`src/rtl/pipe_stage_skid.sv`:
```
// -----------------------------------------------------------------------------
// pipe_stage_skid
//   Generic pipeline stage register with a valid/ready handshake. It carries a
//   control bundle, NUM_LANES data words and a destination register address.
//   A two-entry buffer gives full throughput while keeping ready_o registered.
//   The two entries are the output register (OUT) and a skid register (SKID).
//   The stage also provides a flush that inserts a bubble, a global hold
//   (stall_i), and a saturating stall counter for performance monitoring.
//
// Ports
//   clk_i        in   clock; all state updates on the rising edge
//   rst_i        in   synchronous, active-low reset
//   flush_i      in   discard all held entries and insert a bubble
//   stall_i      in   hold every register; no enqueue and no dequeue
//   valid_i      in   upstream entry valid
//   ready_o      out  stage can accept an entry this cycle
//   ctrl_i       in   control bundle in
//   data_i       in   data lanes in; lane k = [k*DATA_W +: DATA_W]
//   rd_addr_i    in   destination register address in
//   valid_o      out  output entry valid
//   ready_i      in   downstream accepts
//   ctrl_o       out  control bundle out; reads 0 when valid_o = 0
//   data_o       out  data lanes out
//   rd_addr_o    out  destination register address out
//   stall_cnt_o  out  saturating count of stalled cycles
// -----------------------------------------------------------------------------
module pipe_stage_skid #(
  parameter int CTRL_W      = 4,
  parameter int DATA_W      = 32,
  parameter int NUM_LANES   = 2,
  parameter int ADDR_W      = 5,
  parameter int STALL_CNT_W = 16
) (
  input  logic                        clk_i,
  input  logic                        rst_i,
  input  logic                        flush_i,
  input  logic                        stall_i,
  input  logic                        valid_i,
  output logic                        ready_o,
  input  logic [CTRL_W-1:0]           ctrl_i,
  input  logic [NUM_LANES*DATA_W-1:0] data_i,
  input  logic [ADDR_W-1:0]           rd_addr_i,
  output logic                        valid_o,
  input  logic                        ready_i,
  output logic [CTRL_W-1:0]           ctrl_o,
  output logic [NUM_LANES*DATA_W-1:0] data_o,
  output logic [ADDR_W-1:0]           rd_addr_o,
  output logic [STALL_CNT_W-1:0]      stall_cnt_o
);

  typedef struct packed {
    logic [CTRL_W-1:0]           ctrl;
    logic [NUM_LANES*DATA_W-1:0] data;
    logic [ADDR_W-1:0]           addr;
  } entry_t;

  localparam logic [STALL_CNT_W-1:0] CNT_MAX = '1;

  entry_t                 in_entry;
  entry_t                 out_q;
  entry_t                 skid_q;
  logic                   out_v;
  logic                   skid_v;
  logic                   fire_in;
  logic                   fire_out;
  logic                   load_out;
  logic [STALL_CNT_W-1:0] stall_cnt;

  assign in_entry = '{ctrl: ctrl_i, data: data_i, addr: rd_addr_i};

  // ready_o depends on registered state plus stall_i only. It never depends
  // on ready_i, which keeps long combinational paths out of the handshake.
  assign ready_o  = !skid_v && !stall_i;
  assign fire_in  = valid_i && ready_o;
  assign fire_out = out_v && ready_i && !stall_i;
  // OUT may be rewritten when it is empty or when its entry leaves this cycle.
  assign load_out = !out_v || fire_out;

  always_ff @(posedge clk_i) begin
    // NOTE: the payload registers are cleared as well as the valid bits,
    // because data_o and rd_addr_o must read zero after reset and after a flush.
    if (!rst_i) begin
      out_v     <= 1'b0;
      skid_v    <= 1'b0;
      out_q     <= '0;
      skid_q    <= '0;
      stall_cnt <= '0;
    end else if (flush_i) begin
      // A flush overrides a stall, and a flush cycle is not counted as stalled.
      out_v  <= 1'b0;
      skid_v <= 1'b0;
      out_q  <= '0;
      skid_q <= '0;
    end else if (stall_i) begin
      if (stall_cnt != CNT_MAX) begin
        stall_cnt <= stall_cnt + STALL_CNT_W'(1);
      end
    end else if (load_out) begin
      if (skid_v) begin
        // SKID drains first, which preserves order. ready_o is low while SKID
        // is full, so fire_in is 0 here in practice. The refill path is kept
        // so the update stays self-consistent.
        out_q  <= skid_q;
        out_v  <= 1'b1;
        skid_v <= fire_in;
        if (fire_in) begin
          skid_q <= in_entry;
        end
      end else if (fire_in) begin
        out_q <= in_entry;
        out_v <= 1'b1;
      end else begin
        out_v <= 1'b0;
      end
    end else if (fire_in) begin
      // OUT is occupied and blocked, so the accepted entry goes to SKID.
      skid_q <= in_entry;
      skid_v <= 1'b1;
    end
  end

  assign valid_o     = out_v;
  // Bubbles must never assert RegWrite or MemWrite downstream.
  // data_o and rd_addr_o simply hold their last value.
  assign ctrl_o      = out_v ? out_q.ctrl : '0;
  assign data_o      = out_q.data;
  assign rd_addr_o   = out_q.addr;
  assign stall_cnt_o = stall_cnt;

endmodule
```
`config.mk`:
```
export PLATFORM = asap7
export DESIGN_NAME = pipe_stage_skid
export DESIGN_NICKNAME = d
export VERILOG_FILES = /design/src/rtl/pipe_stage_skid.sv
export SDC_FILE = /design/constraint.sdc
export NUM_CORES = 1
export LEC_CHECK = 0
export BUFFER_PORTS_ARGS = -buffer_cell BUFx4_ASAP7_75t_R
export CORE_ASPECT_RATIO = 0.75
export CORE_UTILIZATION = 50
export CORNER = TC
export DETAILED_ROUTE_END_ITERATION = 7
export MAX_ROUTING_LAYER = M5
export PLACE_DENSITY = 0.71
export SLEW_MARGIN = 20
export SYNTH_ARGS = -nofsm -noshare
export SYNTH_HDL_FRONTEND = slang
export SYNTH_SLANG_ARGS = --single-unit
export TNS_END_PERCENT = 100
```
`constraint.sdc`:
```
# times in ps, capacitances in fF
create_clock -name clk_i -period 305 [get_ports clk_i]
set_input_delay 15.25 -clock clk_i [delete_from_list [all_inputs] [get_ports clk_i]]
set_output_delay 15.25 -clock clk_i [all_outputs]
set_load 10 [all_outputs]
```
# After elaboration in Yosys (flattened, before gate mapping)
# Index checks and enable logic that the tools add are counted.
word_totals:
  register_bits: 164
op_classes:
  n_addsub: 1
  n_eq_ne: 2
  n_mux: 11
  n_reduce_logical: 16
  n_bitwise: 3
ops:
  columns: ["op", "count"]
  rows:
  - ["73-bit two-way mux", 5]
  - ["16-bit by 1-bit adder with 16-bit output, second input constant", 1]
  - ["16-bit != test, second input constant", 1]
  - ["2-bit AND reduction", 3]
  - ["3-bit AND reduction", 2]
  - ["1-bit two-way mux", 5]
  - ["1-bit logical AND", 4]
  - ["4-bit two-way mux", 1]
  - ["2-bit nonzero test", 2]
  - ["1-bit logical NOT", 3]
  - ["1-bit inverter", 3]
  - ["2-bit != test, second input constant", 1]
  - ["2-bit OR reduction", 1]
  - ["1-bit logical OR", 1]

# Logic depth before layout (Yosys ltp)
# Gate-level depths: netlist of the first run.
depth:
  word_depth: 6
  ltp_mapped: 7
  mapped_depth_nobuf: 4

# Worst setup path after synthesis of the first run
# OpenSTA, ideal clock, no wires.
synth_timing:
  kind: "register to register"
  from: "reg out_v, in the netlist valid_o"
  to: "reg out_q, in the netlist data_o[0]"
  arrival_time_ps: 259.9
  t_required_ps: 284.9
  setup_ps: 20.1
  slack_ps: 25.0
  synth_period_minus_slack_ps: 280.0
  path_stages_with_launch: 7
  n_path_buf: 3
  path_cell_list: "DFFHQNx1 > BUFx6f > INVx1 > AO221x1 > BUFx3 > BUFx2 > OA211x2"
synth_via:
  elab_chain_len: 4
synth_lines:
  columns: ["element", "line", "text"]
  rows:
  - ["start, declared", "62", "logic out_v;"]
  - ["start signal, assigned", "83", "out_v <= 1'b0;"]
  - ["start signal, assigned", "90", "out_v <= 1'b0;"]
  - ["start signal, assigned", "104", "out_v <= 1'b1;"]
  - ["1-bit logical AND (2 in a row)", "75", "assign fire_out = out_v && ready_i && !stall_i;"]
  - ["1-bit logical OR *", "77", "assign load_out = !out_v || fire_out;"]
  - ["3-bit AND reduction (no source line) *", null, null]
  - ["end signal, assigned", "103", "out_q <= skid_q;"]
  - ["end signal, assigned", "110", "out_q <= in_entry;"]
  - ["end, declared", "60", "entry_t out_q;"]
# Mark *: on every way between the ends. The rest lies on a longest branch, timed or not.
# A chain may end at the register's enable or synchronous reset.

# Final worst setup path of the first run
layout_timing:
  from: "reg skid_v"
  to: "out ready_o"
layout_via:
  elab_chain_len: 2
layout_lines:
  columns: ["element", "line", "text"]
  rows:
  - ["start, declared", "63", "logic skid_v;"]
  - ["start signal, assigned", "105", "skid_v <= fire_in;"]
  - ["1-bit logical NOT", "73", "assign ready_o = !skid_v && !stall_i;"]
  - ["1-bit logical AND", "73", null]
  - ["end, declared", "39", "output logic ready_o,"]
# Every way passes these cells.

==> impl_metrics.yaml, run 1 <==
die:
  die_w_um: 19.6
  fp.coreArea_um2: 227
  start_util: 0.511
  io_pins: 170
  die_h_um: 15.2
  rows: 48
  die_area_um2: 298
yosys:
  ys_warn_count: 1
  ys_ff_latch: 164
  synth_top_area_frac: 0.411
  synth_top_area_cell: "DFFHQNx1"
  async_flop_share: 0
  syn-num-nets: 1004
  yosysMostFrequentCell: "DFFHQNx1"
  syn_area_um2: 116
  synth_cell_types: 29
  syn-mean-instance-area_um2: 0.126
  synth_common_cells: "DFFHQNx1, OA211x2, NAND2x1"
  ys_seq_area_frac: 0.411
  ys.flop_type: "DFFHQNx1"
  yosys-top-cells-area: "DFFHQNx1, OA211x2, NAND2x1, BUFx2, AO21x1"
  netlist_instances: 925
run:
  cap_violations: 0
worst_hold_path:
  hold_path_startpoint: "valid_i"
  hold_depth: 4
  hold_path_class: "input pin to register"
  min_to: "skid_v"
setup_path:
  cp-end-kind: "output pin"
  cp.arrival_ps: 273
  reg2reg_from: "valid_o"
  critical_path_class: "register to output pin"
  worstPathRequired_ps: 290
  cp-start-kind: "register"
  r2r_end: "data_o[40]"
  rrSetupSlack_ps: 17
  path_max_fanout: 62
  reg2reg_depth: 6
finish:
  fin_cells: 1296
  drive_above_1_share: 0.488
  syn2layout_area_growth_pct: 27.2
  antenna_cells: 0
  final_util: 0.650
  nets: 1267
timing:
  final-setup-viol-count: 0
  fin_skew_ps: 5.54
  post-route-period-util: 0.945
  hold_viol: 0
  relSlewSlack: 0.556
  post-route-min-period_ps: 288
  tightestPinTransition_ps: 142
  grt_setup_unrepaired: "false"
  slew_viol_final: 0
  max_freq_mhz: 3470
  tns_ps: 0
drt:
  wl_mm: 2.28
  wl_m3_mm: 1.02
  num_vias: 8621
  drc_errors: 0
  wl_m4_um: 200
  via_per_inst: 6.65
  ant_nets: 0
  drt_pass1_iterations: 3
  wl_per_cell_um: 1.76
  wirelength_m2_um: 980
  drt_iter0_markers: 166
outcome:
  status: "finished clean"
clocking:
  cts.sinks: 164
  cts_max_level: 4
  cts_tree: "built"
  clock_path_buffers: 2
  path_clk_slew_ps: 16
  clockRootBuffer: "BUFx4"
  cts_buffers: 17
  clk_latency_ps: 85
global_routing:
  track_usage: 0.120
  grt_max_degree: 86
  grt_first_pass_wirelength_mm: 3.66
  overflow: 0
  grt_pass1_vias: 7910
place:
  dp_hpwl_mm: 1.40
  io_buffers: 169
  placedCellCount: 1065
  gp_congestion: 0.555
power_and_ir_drop:
  power_density_nw_per_um2: 10200
  power_leakage_nw: 146
  vdd_drop_max_mv: 4.18
## kinds of logic (layout without fill, tap and decap cells)
family                 after synthesis  in the layout  synth area share
AO/OA/AOI/OAI                      245            245             0.230
buffers and inverters              237            512             0.143
flip-flops                         164            164             0.411
AND/OR/NAND/NOR                    279            279             0.216
## registers in the layout (all words and copies together), names as in the netlist
name and cells:
data_o 64, out_q 4, rd_addr_o 5, skid_q 73, skid_v 1, stall_cnt_o 16
valid_o 1
## cell usage in the layout (no fill, tap or decap), drive strengths merged, types with 4 or more instances in the layout
master / Yosys / routed
AND2: 6 / 6
AND3: 10 / 10
AO21: 80 / 80
AOI21: 4 / 4
BUF: 142 / 408
DFFHQN: 164 / 164
INV: 95 / 102
NAND2: 148 / 148
NOR2: 79 / 79
OA211: 150 / 150
OAI21: 4 / 4
OR2: 5 / 5
OR3: 7 / 7
OR4: 9 / 9
OR5: 6 / 6
## layout make-up
class                      instances  area [µm²]
sequential                       164        47.9
clock inverter                     9        1.31
tap                               96        2.80
fill                            1138        79.6
timing repair buffer             386        34.6
clock buffer                      22        5.19
multi-input combinational        524        51.9
inverter                          95        4.16
## critical path, cell delays in order (launching register included)
cell	delay (ps)
DFFHQNx3	80
BUFx24	41
AND2x2	30
BUFx4	35
## layer usage
metal / track usage / share of wire
M5: 0.0267 / 0.036
M7: - / 0
M3: 0.166 / 0.45
M6: - / 0
M4: 0.0291 / 0.088
M2: 0.231 / 0.43
## metrics by stage
stage | instance area [µm²] | power, W | setup slack, ps | hold WS, ps
finish | 148 | 0.00151 | 16.7 | 4.83
global route | 148 | 0.00154 | 3.37 | 0.0474
CTS | 145 | 0.00150 | 6.45 | 0.0791
detailed placement | 126 | 0.000842 | 34.8 | 55.3
global placement | 126 | 0.000842 | 37.8 | 55.4
floorplan | 116 | 0.000798 | 25.0 | 25.0
## power by group
group,switching (W),internal [W],leakage (nW)
logic,0.0000989,0.000104,101
clock network,0.000265,0.000380,9.07
registers,0.00000849,0.000652,36.2
## worst max-delay path by stage
stage,start,endpoint,slack [ps]
after floorplan,valid_o,data_o[0],25
after global placement,stall_cnt_o[11],stall_cnt_o[11],38
after detailed placement,stall_cnt_o[13],stall_cnt_o[1],35
after CTS,skid_v,ready_o,6
after global routing,skid_v,ready_o,3
final,skid_v,ready_o,17
## timing repair
item / in CTS / in global routing
hold buffers: 156 / 42
setup endpoints to repair: 1 / 7
endpoints found under the hold margin: 164 / 61
gates resized for setup: 3 / 1
setup buffers: 0 / 1
gates cloned: 1 / 0
Note: power is estimated with default switching activity, not from simulation.
==> inputs of run 2 (changes only) <==
--- a/config.mk
+++ b/config.mk
@@ -10,7 +10,7 @@
 export CORE_UTILIZATION = 50
 export CORNER = TC
 export DETAILED_ROUTE_END_ITERATION = 7
-export MAX_ROUTING_LAYER = M5
+export HOLD_SLACK_MARGIN = 10.0
 export PLACE_DENSITY = 0.71
 export SLEW_MARGIN = 20
 export SYNTH_ARGS = -nofsm -noshare
==> run 2 against run 1 <==
Effect of this change: via count rose by 1.7%; first-iteration DRC count increased by 30%; sequential power barely moved; die area unchanged; sequential share of layout area shrank 0.65 points; clock power up 9.6%; non-clock buffer count is 33 higher; highest routed layer unchanged.
==> impl_metrics.yaml, run 2 (synthesis gave the netlist of run 1 again) <==
die:
  die_w_um: 19.6
  die_area_um2: 298
  rows: 48
  io_pins: 170
  fp.coreArea_um2: 227
  start_util: 0.511
  die_h_um: 15.2
global_routing:
  overflow: 0
  grt_max_degree: 81
  track_usage: 0.0922
  grt_pass1_vias: 8197
  grt_first_pass_wirelength_mm: 3.67
drt:
  via_per_inst: 6.60
  ant_nets: 0
  drt_iter0_markers: 215
  drc_errors: 0
  num_vias: 8765
  drt_pass1_iterations: 3
  wl_mm: 2.26
  wl_per_cell_um: 1.70
run:
  cap_violations: 0
timing:
  grt_setup_unrepaired: "false"
  hold_viol: 0
  tightestPinTransition_ps: 139
  post-route-period-util: 0.975
  max_freq_mhz: 3360
  post-route-min-period_ps: 297
  fin_ws_ps: 7.61
  fin_skew_ps: 6.18
  slew_viol_final: 0
  final-setup-viol-count: 0
  relSlewSlack: 0.565
  tns_ps: 0
finish:
  syn2layout_area_growth_pct: 29.7
  top_register: "skid_q"
  fin_cells: 1329
  nets: 1300
  antenna_cells: 0
  final_common_cell: "BUFx2"
  drive_above_1_share: 0.501
  largest_register_ff_count: 73
  final_cell_mix: "BUFx2, BUFx4, DFFHQNx1, OA211x2, NAND2x1"
  final_cell_area_um2: 151
power_and_ir_drop:
  internal-power_w: 0.00119
  pwr-share-comb: 0.124
  power_density_nw_per_um2: 10400
  p_sw_w: 0.000370
  pwr-share-seq: 0.423
  power_leakage_nw: 154
  swShare: 0.237
  vdd_drop_max_mv: 4.39
  clock_power_share: 0.453
clocking:
  clk_latency_ps: 85
  cts_tree: "built"
  cts.sinks: 164
  clock_path_buffers: 2
  clockRootBuffer: "BUFx4"
  cts_buffers: 17
  cts_max_level: 4
  path_clk_slew_ps: 17
setup_path:
  cp.arrival_ps: 368
  cp-start-kind: "register"
  reg2reg_depth: 6
  path_max_fanout: 47
  reg2reg_from: "valid_o"
  rrSetupSlack_ps: 8
  worstPathRequired_ps: 375
  r2r_end: "skid_q[44]"
  cp-end-kind: "register"
  critical_path_class: "register to register"
worst_hold_path:
  hold_path_startpoint: "flush_i"
  hold_depth: 5
  min_to: "stall_cnt_o[0]"
  hold_path_class: "input pin to register"
outcome:
  status: "finished clean"
place:
  pre_cts_ws_ps: 36.0
  placedCellCount: 1063
  io_buffers: 169
  gp_congestion: 0.547
  place_area_um2: 126
  dp_hpwl_mm: 1.39
==> run 2: what timing repair did <==
action                                  in CTS  in global routing
endpoints found under the setup margin       1                  8
hold endpoints to repair                   164                  9
gates resized for setup                      3                  0
setup buffers                                0                  1
cloned                                       1                  0
hold buffers                               220                 13
==> run 2: worst max path at each step <==
stage                    startpoint         endpoint  slack [ps]  depth (start not counted)
floorplan                   valid_o        data_o[0]          25                          6
global placement    stall_cnt_o[11]  stall_cnt_o[11]          39                          4
detailed placement  stall_cnt_o[14]   stall_cnt_o[1]          36                          4
CTS                          skid_v          ready_o           6                          3
global route                 skid_v          ready_o           5                          3
finish                      valid_o       skid_q[44]           8                          6
==> run 2: metal layers <==
metal / vias up / global-route usage / wire, µm
M1: 3612 / - / -
M2: 4603 / 0.215 / 945
M3: 449 / 0.174 / 1020
M4: 101 / 0.0350 / 210
M5: 0 / 0.0270 / 84
M6: 0 / 0 / 0
M7: - / 0 / 0
==> run 2: cell type report <==
| cell class | instances | area [µm²] |
|---|---|---|
| Inverter | 95 | 4.16 |
| Fill cell | 1200 | 76.5 |
| Clock buffer | 24 | 6.07 |
| Multi-Input combinational cell | 524 | 51.9 |
| Tap cell | 96 | 2.80 |
| Clock inverter | 7 | 1.14 |
| Timing Repair Buffer | 419 | 37.0 |
| Sequential cell | 164 | 47.9 |
==> run 2: through the flow <==
step	power, W	util	hold slack (ps)
floorplan	0.000798	-	25.0
global placement	0.000842	0.554	56.0
detailed placement	0.000842	0.554	55.9
CTS	0.00157	0.659	-29.8
global route	0.00159	0.663	14.2
finish	0.00156	0.663	17.3
==> run 2: power by group through the flow <==
stage / clock, W / sequential [W] / combinational (W)
3_3_place_gp: 0 / 0.000683 / 0.000159
6_report: 0.000707 / 0.000660 / 0.000194
3_5_place_dp: 0 / 0.000683 / 0.000159
2_1_floorplan: 0 / 0.000682 / 0.000117
5_1_grt: 0.000730 / 0.000660 / 0.000202
4_1_cts: 0.000714 / 0.000661 / 0.000192
==> run 2: critical path, cell delays in order, from the launching register on <==
cell      delay (ps)
DFFHQNx1          54
OR2x2             29
OR4x2             68
BUFx10            45
NAND2x1           20
OA211x2           29
BUFx2             18
==> inputs of run 3 (changes only) <==
--- a/config.mk
+++ b/config.mk
@@ -6,7 +6,7 @@
 export NUM_CORES = 1
 export LEC_CHECK = 0
 export BUFFER_PORTS_ARGS = -buffer_cell BUFx4_ASAP7_75t_R
-export CORE_ASPECT_RATIO = 0.75
+export CORE_ASPECT_RATIO = 1.4
 export CORE_UTILIZATION = 50
 export CORNER = TC
 export DETAILED_ROUTE_END_ITERATION = 7
==> run 3 against run 2 <==
Effect of this change: the run now ends with negative setup slack unresolved; final cell count up 2.8%; core utilization is 0.67 points lower; worst setup slack worse by 12 ps; sequential share of layout area grew 0.10 points; clock skew decreased by 0.73 ps; via count is 1.1% lower; hold slack got worse by 2.1 ps; register-to-register slack lost 12 ps; total power decreased by 3.8%; largest cell class unchanged; highest routed layer unchanged.
==> impl_metrics.yaml, run 3 (synthesis gave the netlist of run 1 again) <==
outcome:
  status: "complete, but fails checks"
  violations: "negative setup slack"
clocking:
  cts_tree: "built"
  clock_path_buffers: 2
  clk_latency_ps: 84
  clockRootBuffer: "BUFx4"
  cts_max_level: 4
  cts.sinks: 164
  cts_buffers: 17
  path_clk_slew_ps: 16
timing:
  relSlewSlack: 0.429
  tightestPinTransition_ps: 183
  tns_ps: -27.2
  max_freq_mhz: 3230
  fin_ws_ps: -4.70
  hold_viol: 0
  final-setup-viol-count: 10
  slew_viol_final: 0
  post-route-period-util: 1.02
  post-route-min-period_ps: 310
  grt_setup_unrepaired: "false"
  fin_skew_ps: 5.45
drt:
  drt_iter0_markers: 209
  drt_pass1_iterations: 4
  num_vias: 8665
  wl_per_cell_um: 1.67
  routed.top_layer: "M5"
  wl_mm: 2.28
  wl_m4_um: 184
  via_per_inst: 6.34
  wirelength_m2_um: 851
  ant_nets: 0
  drc_errors: 0
  wl_m3_mm: 1.14
power_and_ir_drop:
  clock_power_share: 0.431
  internal-power_w: 0.00116
  vdd_drop_max_mv: 4.15
  swShare: 0.228
  pwr-share-comb: 0.129
  power_leakage_nw: 151
  pwr-share-seq: 0.440
  power_density_nw_per_um2: 9990
  p_sw_w: 0.000343
finish:
  antenna_cells: 0
  top_register: "skid_q"
  drive_above_1_share: 0.502
  fin_cells: 1366
  syn2layout_area_growth_pct: 29.3
  nets: 1300
  final_cell_mix: "BUFx2, BUFx4, DFFHQNx1, OA211x2, NAND2x1"
  largest_register_ff_count: 73
  final_cell_area_um2: 150
  multi_input_area_um2: 51.9
  fillers: 1196
  seq_area_um2: 47.9
  final_common_cell: "BUFx2"
setup_path:
  path_max_fanout: 70
  cpMaxStageDelayCell: "DFFHQNx3"
  slowest_delay_ps: 74
  crit_chain: "INVx1 -> OR4x2 -> BUFx6f -> NAND2x1 -> OA211x2 -> BUFx2"
  worstPathRequired_ps: 375
  crit_buf_inv: 3
  critical_path_class: "register to register"
  cp.arrival_ps: 380
  cp-start-kind: "register"
  cp-end-kind: "register"
  cp_top_family: "simple AND/OR/NAND/NOR gates"
worst_hold_path:
  hold_path_class: "input pin to register"
place:
  place_area_um2: 127
  placedCellCount: 1099
  gp_congestion: 0.545
  dp_hpwl_mm: 1.45
  io_buffers: 169
die:
  start_util: 0.508
  die_h_um: 20.0
  die_area_um2: 298
  die_w_um: 14.9
  rows: 66
  io_pins: 170
  fp.coreArea_um2: 229
global_routing:
  track_usage: 0.0933
  overflow: 0
  grt_first_pass_wirelength_mm: 3.71
  grt_max_degree: 96
  grt_pass1_vias: 8323
run:
  cap_violations: 0
[run 3: changes by cell type in the layout (fill, tap and decap cells not counted)]
cell | previous run | this run
BUFx10 | 17 | 20
CKINVDCx5p33 | 2 | 0
BUFx6f | 4 | 5
INVx6 | 3 | 1
INVx3 | 2 | 0
BUFx4f | 0 | 5
BUFx3 | 9 | 10
BUFx2 | 234 | 235
BUFx24 | 8 | 3
BUFx8 | 0 | 1
[run 3: area by class of cell]
class	count	share of cell area
clock buffer	31	0.0405
clock inverter	1	0.000775
inverter	95	0.0276
multi-input combinational	524	0.345
sequential	164	0.318
tap	132	0.0256
timing repair buffer	419	0.242
[run 3: timing repair]
item                       CTS  global route
setup endpoints to repair    1             3
hold buffers               228             4
gates cloned                 1             0
setup buffers                0             2
resized for setup            4             0
hold endpoints to repair   164             3
[run 3: routing by layer]
layer	up-vias	GRT usage
M1	3613	-
M2	4505	0.197
M3	441	0.190
M4	106	0.0325
M5	0	0.0353
M6	0	0
M7	-	0
[run 3: stage by stage]
| stage | power [W] | setup slack [ps] | hold slack [ps] | utilization |
|---|---|---|---|---|
| after floorplan | 0.000798 | 25.0 | 25.0 | - |
| after CTS | 0.00151 | 9.14 | -29.7 | 0.655 |
| after global routing | 0.00154 | 0.859 | 10.8 | 0.657 |
| final | 0.00150 | -4.70 | 15.2 | 0.657 |
| after global placement | 0.000840 | 37.2 | 55.8 | 0.554 |
| after detailed placement | 0.000840 | 33.7 | 56.2 | 0.554 |
[run 3: worst paths after layout]
path                                 startpoint              end  slack [ps]  cells past startpoint
worst max-delay path                     skid_v       skid_q[47]          -5                      6
worst min-delay path                    flush_i   stall_cnt_o[0]          15                      5
worst max register to register           skid_v       skid_q[47]          -5                      6
worst min register to register  stall_cnt_o[15]  stall_cnt_o[15]          59                      1
[run 3: worst reg2reg max path, stage delays in order, from the launching register on]
cell and delay [ps]:
DFFHQNx3 74, INVx1 13, OR4x2 48, BUFx6f 35, NAND2x1 77, OA211x2 32
BUFx2 19
[run 3: power groups by stage]
stage          Clock, W  Sequential, W  Combinational [W]
2_1_floorplan         0       0.000682           0.000117
3_3_place_gp          0       0.000683           0.000158
3_5_place_dp          0       0.000683           0.000158
4_1_cts        0.000655       0.000662           0.000192
5_1_grt        0.000673       0.000661           0.000201
6_report       0.000648       0.000662           0.000193
